==> src/rtl/lfa_line_tracker.sv <==
// Three-sensor line follower: threshold classification, node debounce/turns, line-loss recovery, stop node.
// Optional macro LFA_LOST_RECOVERY_EN: LOST pivots toward the last side seen black instead of stopping.
`timescale 1ns/1ps
module lfa_line_tracker #(
  parameter int unsigned ADC_W        = 12,
  parameter int unsigned HI_TH        = 1000,
  parameter int unsigned LO_TH        = 200,
  parameter int unsigned DUTY_W       = 4,
  parameter int unsigned DUTY_FWD     = 8,
  parameter int unsigned DUTY_HI      = 9,
  parameter int unsigned DUTY_LO      = 3,
  parameter int unsigned DUTY_TURN    = 7,
  parameter int unsigned NODE_W       = 8,
  parameter int unsigned NODE_CONFIRM = 16,
  parameter int unsigned LOST_TIMEOUT = 3125,
  parameter int unsigned STOP_NODE    = 11
) (
  input  logic              clk_3125KHz,
  input  logic              rst,
  input  logic              key,
  input  logic [ADC_W-1:0]  left,
  input  logic [ADC_W-1:0]  middle,
  input  logic [ADC_W-1:0]  right,
  input  logic [1:0]        node_cmd,
  output logic              m1_a,
  output logic              m1_b,
  output logic              m2_a,
  output logic              m2_b,
  output logic [DUTY_W-1:0] dc1,
  output logic [DUTY_W-1:0] dc2,
  output logic [NODE_W-1:0] node,
  output logic              node_flag,
  output logic              node_pulse,
  output logic              running,
  output logic [2:0]        state
);

  localparam int unsigned CNT_W  = $clog2(NODE_CONFIRM + 1);
  localparam int unsigned LOST_W = $clog2(LOST_TIMEOUT + 1);
  localparam int unsigned DRV_W  = 4 + 2 * DUTY_W;

  // Pin order {m1_a, m1_b, m2_a, m2_b}
  localparam logic [3:0] PINS_FWD   = 4'b1010;
  localparam logic [3:0] PINS_PIV_L = 4'b0110;
  localparam logic [3:0] PINS_PIV_R = 4'b1001;

  typedef enum logic [2:0] {
    S_IDLE      = 3'd0,
    S_FOLLOW    = 3'd1,
    S_NODE      = 3'd2,
    S_TURN_EXIT = 3'd3,
    S_TURN_ACQ  = 3'd4,
    S_LOST      = 3'd5,
    S_DONE      = 3'd6
  } state_t;

  function automatic logic [DRV_W-1:0] drv(input logic [3:0] pins, input int unsigned d1,
                                           input int unsigned d2);
    return {pins, DUTY_W'(d1), DUTY_W'(d2)};
  endfunction

  state_t             r_state;
  logic               r_key_s1, r_key_s2;
  logic [DRV_W-1:0]   r_drive;
  logic [CNT_W-1:0]   r_confirm;
  logic [LOST_W-1:0]  r_lost;
  logic [NODE_W-1:0]  r_node;
  logic [1:0]         r_cmd;
  logic               r_node_flag, r_node_pulse, r_running;

  logic w_lb, w_lw, w_mb, w_mw, w_rb, w_rw;
  logic w_amb, w_all_black, w_all_white;
  logic [DRV_W-1:0] w_follow_drv, w_pivot_drv, w_lost_drv;

  assign w_lb = left   > ADC_W'(HI_TH);
  assign w_lw = left   < ADC_W'(LO_TH);
  assign w_mb = middle > ADC_W'(HI_TH);
  assign w_mw = middle < ADC_W'(LO_TH);
  assign w_rb = right  > ADC_W'(HI_TH);
  assign w_rw = right  < ADC_W'(LO_TH);
  assign w_amb       = !(w_lb || w_lw) || !(w_mb || w_mw) || !(w_rb || w_rw);
  assign w_all_black = w_lb && w_mb && w_rb;
  assign w_all_white = w_lw && w_mw && w_rw;

  // Line-following steering; anything unrecognised holds the last command
  always_comb begin
    w_follow_drv = r_drive;
    if (!w_amb) begin
      if (w_mb && w_lw && w_rw)  w_follow_drv = drv(PINS_FWD, DUTY_FWD, DUTY_FWD);
      else if (w_rb && w_lw)     w_follow_drv = drv(PINS_FWD, DUTY_HI, DUTY_LO);
      else if (w_lb && w_rw)     w_follow_drv = drv(PINS_FWD, DUTY_LO, DUTY_HI);
    end
  end

  assign w_pivot_drv = (r_cmd == 2'b01) ? drv(PINS_PIV_L, DUTY_TURN, DUTY_TURN)
                                        : drv(PINS_PIV_R, DUTY_TURN, DUTY_TURN);

`ifdef LFA_LOST_RECOVERY_EN
  localparam logic [1:0] SIDE_NONE  = 2'd0;
  localparam logic [1:0] SIDE_LEFT  = 2'd1;
  localparam logic [1:0] SIDE_RIGHT = 2'd2;
  logic [1:0] r_last_side;

  always_ff @(posedge clk_3125KHz or posedge rst) begin
    if (rst) begin
      r_last_side <= SIDE_NONE;
    end else if (r_state == S_FOLLOW && !w_amb) begin
      if (w_rb && w_lw)      r_last_side <= SIDE_RIGHT;
      else if (w_lb && w_rw) r_last_side <= SIDE_LEFT;
    end
  end

  // Unrecorded side defaults to a right pivot
  assign w_lost_drv = (r_last_side == SIDE_LEFT) ? drv(PINS_PIV_L, DUTY_TURN, DUTY_TURN)
                                                 : drv(PINS_PIV_R, DUTY_TURN, DUTY_TURN);
`else
  assign w_lost_drv = '0;
`endif

  always_ff @(posedge clk_3125KHz or posedge rst) begin
    if (rst) begin
      r_key_s1 <= 1'b1;
      r_key_s2 <= 1'b1;
    end else begin
      r_key_s1 <= key;
      r_key_s2 <= r_key_s1;
    end
  end

  // Main controller FSM with registered outputs
  always_ff @(posedge clk_3125KHz or posedge rst) begin
    if (rst) begin
      r_state      <= S_IDLE;
      r_drive      <= '0;
      r_confirm    <= '0;
      r_lost       <= '0;
      r_node       <= '0;
      r_cmd        <= '0;
      r_node_flag  <= 1'b0;
      r_node_pulse <= 1'b0;
      r_running    <= 1'b0;
    end else begin
      r_node_pulse <= 1'b0;
      r_node_flag  <= w_all_black;
      case (r_state)
        S_IDLE: begin
          r_drive <= '0;
          if (!r_key_s2) begin
            r_state   <= S_FOLLOW;
            r_running <= 1'b1;
            r_drive   <= w_follow_drv;
          end
        end
        S_FOLLOW: begin
          r_drive <= w_follow_drv;
          if (w_all_black) begin
            if (r_confirm >= CNT_W'(NODE_CONFIRM - 1)) begin
              r_confirm    <= CNT_W'(NODE_CONFIRM);
              r_node       <= r_node + NODE_W'(1);
              r_node_pulse <= 1'b1;
              r_cmd        <= node_cmd;
              r_state      <= S_NODE;
            end else begin
              r_confirm <= r_confirm + CNT_W'(1);
            end
          end else begin
            r_confirm <= '0;
          end
          if (w_all_white) begin
            if (r_lost >= LOST_W'(LOST_TIMEOUT - 1)) begin
              r_lost  <= LOST_W'(LOST_TIMEOUT);
              r_state <= S_LOST;
              r_drive <= w_lost_drv;
            end else begin
              r_lost <= r_lost + LOST_W'(1);
            end
          end else begin
            r_lost <= '0;
          end
        end
        S_NODE: begin
          r_confirm <= '0;
          if (r_node == NODE_W'(STOP_NODE) || r_cmd == 2'b11) begin
            r_state   <= S_DONE;
            r_running <= 1'b0;
            r_drive   <= '0;
          end else if (r_cmd == 2'b00) begin
            r_drive <= drv(PINS_FWD, DUTY_FWD, DUTY_FWD);
            if (!w_all_black) r_state <= S_FOLLOW;
          end else begin
            r_drive <= w_pivot_drv;
            r_state <= S_TURN_EXIT;
          end
        end
        S_TURN_EXIT: begin
          r_drive <= w_pivot_drv;
          if (w_mw) r_state <= S_TURN_ACQ;
        end
        S_TURN_ACQ: begin
          r_drive <= w_pivot_drv;
          if (w_mb) r_state <= S_FOLLOW;
        end
        S_LOST: begin
          r_drive <= w_lost_drv;
          if (w_mb) begin
            r_lost  <= '0;
            r_state <= S_FOLLOW;
          end
        end
        S_DONE: begin
          r_drive <= '0;
        end
        default: begin
          r_state   <= S_IDLE;
          r_running <= 1'b0;
          r_drive   <= '0;
        end
      endcase
    end
  end

  assign {m1_a, m1_b, m2_a, m2_b, dc1, dc2} = r_drive;
  assign node       = r_node;
  assign node_flag  = r_node_flag;
  assign node_pulse = r_node_pulse;
  assign running    = r_running;
  assign state      = r_state;

endmodule

==> config.mk <==
export PLATFORM = ihp-sg13g2
export DESIGN_NAME = lfa_line_tracker
export DESIGN_NICKNAME = d
export VERILOG_FILES = /design/src/rtl/lfa_line_tracker.sv
export SDC_FILE = /design/constraint.sdc
export NUM_CORES = 1
export LEC_CHECK = 0
export ABC_AREA = 1
export BUFFER_PORTS_ARGS = -buffer_cell sg13g2_buf_1
export CELL_PAD_IN_SITES_DETAIL_PLACEMENT = 0
export CELL_PAD_IN_SITES_GLOBAL_PLACEMENT = 1
export CORE_ASPECT_RATIO = 1.2
export CORE_MARGIN = 22
export CORE_UTILIZATION = 40
export CTS_BUF_LIST = sg13g2_buf_8
export DETAILED_ROUTE_END_ITERATION = 10
export HOLD_SLACK_MARGIN = 0.06
export PLACE_DENSITY = 0.79
export SETUP_SLACK_MARGIN = 0.05
export SYNTH_ARGS = -nofsm -noshare
export SYNTH_HDL_FRONTEND = slang
export SYNTH_SLANG_ARGS = --single-unit
==> constraint.sdc <==
create_clock -name clk_3125KHz -period 3.95 [get_ports clk_3125KHz]
set_clock_uncertainty 0.2 [all_clocks]
set_input_delay 0.395 -clock clk_3125KHz [delete_from_list [all_inputs] [get_ports clk_3125KHz]]
set_output_delay 0.395 -clock clk_3125KHz [all_outputs]
set_load 0.02 [all_outputs]
==> flow_summary.toml, run 1 <==
[run_status]
status = "finished clean"

[synthesis]
ys_ff_latch = 47
synthCells = 366
yosys_warnings = 1
avgSynthCellArea_sq_um = 13.8
syn_nets = 407
synthTopCellsByArea = "dfrbpq_1 (46%), nand2_1 (9.9%), nor2_1 (5.3%)"
synth_top_area_cell = "dfrbpq_1"
ys_types = 24
yosysTopAreaCellShare_pct = 45.7
ys_seq_area_share_pct = 45.7
synth.cell_area_sq_um = 5030

[timing]
rsz0062_at_grt = "no"
slew_violations = 0
fmax_mhz = 604
worstMarginPinSlew_ns = 0.237
drv_fanout = 0
post-route-min-period_ns = 1.66
post-route-period-util_pct = 41.9
finalSetupViolCount = 0
hold_viol_final = 0
slew_headroom_pct = 90.6
fin_setup_tns_ns = 0

[placement]
placedCellCount = 439
portBuffers = 66
place.gp.congestion = 0.489
hpwl_um = 7850

[floorplan]
die_h_um = 167
core_sq_um = 12400
well_tap_count = 0
dieArea_sq_um = 24400
fp-row-count = 32
start_util_pct = 40.7
io_pins = 67
die_w_um = 146

[clock_tree]
cts_root_buf = "buf_8"
post_cts_resized = 0
cts_buffers = 9
clkLatencyLatePin_ns = 0.17
cts_hold_buf = 1
clk_pin_slew_ns = 0.03
cts_sinks = 47
ctsHtreeMaxLevel = 3
cts_tree = "built"
clk_path_buf_depth = 2
postCtsSetupBuffers = 0

[layout]
nFillCells = 802
diodes = 0
nets = 492
fin_cells = 450
drive_gt1_share_pct = 12.7
syn_to_final_growth_pct = 14.7

[setup_path]
crit_fanout = 8
cp-start-kind = "primary input"
cp.arrival_ns = 1.51
path_common_cell = "nor2_2"
path_cells = "buf_1, inv_1, nor3_2, nand3_1, nand2_1, nor2b_1, nor2_2, buf_1, inv_2, nor2_2, inv_1, o21ai_1, nor2_2"
critical_path.slowest_cell = "buf_1"
required_ns = 3.81
crit_path_end_kind = "flip-flop"
cp_slowest_stage_delay_ns = 0.19
r2r-start = "state[2]"
path_class = "primary input to flip-flop"
crit_start = "middle[8]"

[pwr]
vdd_drop_max_uv = 4250
power_density_nw_per_um2 = 187
p_leak_uw = 0.426

[run]
maxCapViolCount = 0

[global_routing]
grt_first_pass_wirelength_um = 15500
grt_start_max_net_pins = 9
grt_pass1_vias = 2473
grtUsageTotal_pct = 5.59
overflow = 0
antenna_found_initial = 0

[route]
post-route-drc-count = 0
vias = 2397
first_pass_iters = 4
wire_per_inst_um = 20.9
finalWirelength_um = 9400
via_per_inst = 5.33
drtAntennaViolNets = 0
dr.first_iter.drc_count = 73

[worst_hold_path]
min_from = "r_confirm[3]"
hold_path_class = "flip-flop to flip-flop"
layer usage:
metal / vias to the layer above / routed length [um] / GRT usage, %
Metal5: - / 0 / 0
Metal4: 0 / 154 / 0
Metal3: 30 / 3280 / 7.07
Metal2: 999 / 5970 / 16.5
Metal1: 1368 / - / -
cell families after synthesis:
family                 count (synthesis)  synth area share (%)
AO/OA/AOI/OAI                         55                  10.3
XOR/XNOR                              10                  2.88
buffers and inverters                 56                  6.92
flip-flops                            47                  45.7
AND/OR/NAND/NOR                      198                  34.2
layout by cell type, fill, tap and decap left out, types with 9 or more instances in the layout:
cell type   n
nand2_1    69
nand2_2    14
nand2b_1    9
nor2_1     37
nor3_1     10
o21ai_1    20
inv_2       9
a21oi_1    28
nor2_2     18
nand3_1    22
buf_1      76
buf_8       9
xnor2_1     9
dfrbpq_1   47
inv_1      45
power breakdown:
part           switching [uW]  internal (uW)  total [uW]
clock network             114            168         282
logic                    59.4           39.4        98.8
registers                14.1            686         701
total                     187            894        1080
registers in the layout, indices dropped and copies added, names as in the netlist, 2 cells and up:
| name | flops |
|---|---|
| node | 8 |
| r_lost | 12 |
| r_confirm | 5 |
| r_drive | 12 |
| r_cmd | 2 |
| state | 3 |
stage by stage:
step	hold WS, ns	area [sq um]	worst slack [ns]	power [uW]	util [%]
final	0.0906	5780	2.29	1080	46.7
after global routing	0.102	5780	2.14	1130	46.7
after CTS	0.0929	5780	2.31	1090	46.7
after detailed placement	-0.0141	5540	2.12	808	44.8
after global placement	-0.0142	5540	2.17	807	44.8
after floorplan	-0.0164	5030	2.33	767	-
layout make-up:
cell class	instances	area, sq um	share of cell area [%]
clock buffers	9	212	3.67
clock inverters	1	5.44	0.0942
inverters	53	305	5.28
multi-input cells	263	2380	41.3
flip-flops and latches	47	2300	39.9
repair buffers	77	568	9.83
worst max-delay path, delay by kind of cell:
| family | cells | cell delay, ns |
|---|---|---|
| AO/OA/AOI/OAI | 1 | 0.05 |
| buffers and inverters | 5 | 0.46 |
| AND/OR/NAND/NOR | 7 | 0.62 |
cell usage after synthesis:
library cell and n:
a21o_1 3, a21oi_1 28, a22oi_1 4, and2_1 1, buf_4 3, dfrbpq_1 47
inv_1 44, inv_2 9, nand2_1 69, nand2_2 14, nand2b_1 9, nand2b_2 3
nand3_1 22, nand3b_1 3, nand4_1 1, nor2_1 37, nor2_2 18, nor2b_1 6
nor3_1 10, nor3_2 4, nor4_1 1, o21ai_1 20, xnor2_1 9, xor2_1 1
final timing paths:
kind	cells after the start	slack [ns]	endpoint
min	2	0.09	r_confirm[3]
max	13	2.29	r_lost[7]
min in group asynchronous	2	0.36	r_drive[1]
max in group asynchronous	4	2.62	r_lost[2]
max reg2reg	10	2.44	r_lost[7]
min reg2reg	2	0.09	r_confirm[3]
(Power assumes the default switching activity.)
==> inputs of run 2 (changes only) <==
Clock period 3.95 ns to 1.65 ns, I/O delays scaled along.
==> run 2 against run 1 <==
Sequential share of layout area is 0.62 points lower. Design area is 1.6% higher. First-iteration DRC count is 11% higher. Count of clock-buffer cells in the layout stayed put. Critical endpoint is now state[0].
==> flow_summary.toml, run 2 (synthesis gave the netlist of run 1 again) <==
[run_status]
status = "finished clean"

[setup_path]
cp_slowest_stage_delay_ns = 0.24
path_class = "flip-flop to flip-flop"
cp.arrival_ns = 1.31
required_ns = 1.51
worstPathBufferInverterCount = 2
critical_path.slowest_cell = "dfrbpq_1"
cp-start-kind = "flip-flop"
path_cells = "inv_2, nor2_2, inv_1, nor2_2, nand3_1, nor3_2, nor2_1, nor2_1, a21oi_1"
crit_fanout = 6
crit_family = "simple AND/OR/NAND/NOR gates"
crit_path_end_kind = "flip-flop"

[timing]
slew_violations = 0
slew_headroom_pct = 91.0
fmax_mhz = 689
drv_fanout = 0
post-route-period-util_pct = 88.0
rsz0062_at_grt = "no"
hold_viol_final = 0
finalSetupViolCount = 0
fin_setup_tns_ns = 0
worst_hold_slack_ns = 0.0878
worstMarginPinSlew_ns = 0.226
post-route-min-period_ns = 1.45

[layout]
final_common_cell = "buf_1"
mostFrequentLayoutCells = "buf_1 (76), nand2_1 (69), dfrbpq_1 (47)"
drive_gt1_share_pct = 13.3
fin_cells = 457
syn_to_final_growth_pct = 16.5
utilization_pct = 47.4
nets = 499
diodes = 0
nFillCells = 791

[route]
dr.first_iter.drc_count = 81
drtAntennaViolNets = 0
finalWirelength_um = 9560
first_pass_iters = 4
vias = 2430
post-route-drc-count = 0
via_per_inst = 5.32
metal3_length_um = 3370
dr_wl_metal4_um = 113
drt-metal2-wl_um = 6080
top_layer_used = "Metal4"
wire_per_inst_um = 20.9

[clock_tree]
cts_tree = "built"
clk_pin_slew_ns = 0.03
ctsHtreeMaxLevel = 3
clkLatencyLatePin_ns = 0.18
cts_root_buf = "buf_8"
cts_buffers = 9
clk_path_buf_depth = 2
cts_sinks = 47
post_cts_resized = 0

[placement]
place.gp.congestion = 0.491
portBuffers = 66
placedCellCount = 443
hpwl_um = 7930

[floorplan]
core_sq_um = 12400
well_tap_count = 0
die_h_um = 167
die_w_um = 146
fp-row-count = 32
io_pins = 67
dieArea_sq_um = 24400
start_util_pct = 40.7

[global_routing]
grt_pass1_vias = 2494
grt_start_max_net_pins = 9
antenna_found_initial = 0
grt_first_pass_wirelength_um = 15300
overflow = 0
grtUsageTotal_pct = 5.58

[run]
maxCapViolCount = 0

[pwr]
vdd_drop_max_uv = 6170
p_leak_uw = 0.423
power_density_nw_per_um2 = 445

[worst_hold_path]
hold_path_class = "flip-flop to flip-flop"
-- run 2: worst min-delay path, cell delays in order, from the launching register on --
cell      delay [ns]
dfrbpq_1        0.18
a21oi_1         0.04
nor2_1          0.03
-- run 2: where the power goes --
part           switching (uW)  internal [uW]
clock network             287            403
registers                35.1           1640
logic                     144           99.6
total                     466           2150
-- run 2: cell type report --
class | instances | area, sq um | share of cell area (%)
Timing Repair Buffer | 84 | 659 | 11.2
Multi-Input combinational cell | 263 | 2380 | 40.6
Clock buffer | 9 | 212 | 3.62
Inverter | 53 | 305 | 5.19
Sequential cell | 47 | 2300 | 39.2
Clock inverter | 1 | 5.44 | 0.0928
-- run 2: metrics by stage --
stage / total power, uW / setup WS (ns) / cell area, sq um
2_1_floorplan: 1840 / 0.256 / 5030
6_report: 2610 / 0.198 / 5870
5_1_grt: 2710 / 0.0567 / 5870
4_1_cts: 2640 / 0.183 / 5870
3_3_place_gp: 1930 / 0.198 / 5580
3_5_place_dp: 1940 / 0.119 / 5580
-- run 2: worst paths after layout --
path                              startpoint      endpoint  slack, ns  depth (start not counted)
worst max-delay path                state[1]      state[0]       0.20                          9
worst min-delay path            r_confirm[3]  r_confirm[3]       0.09                          2
worst max register to register      state[1]      state[0]       0.20                          9
worst min register to register  r_confirm[3]  r_confirm[3]       0.09                          2
max in group asynchronous                rst    r_drive[0]       0.74                          4
min in group asynchronous                rst    r_drive[8]       0.12                          2
-- run 2: routing by layer --
metal | vias to the layer above | global-route usage, %
Metal2 | 1027 | 16.2
Metal4 | 0 | 0
Metal5 | - | 0
Metal1 | 1385 | -
Metal3 | 18 | 7.25
-- run 2: what timing repair did --
| action | 4_1_cts | 5_1_grt |
|---|---|---|
| endpoints found under the hold margin | 4 | 0 |
| setup buffers | 0 | 0 |
| hold buffers | 4 | 0 |
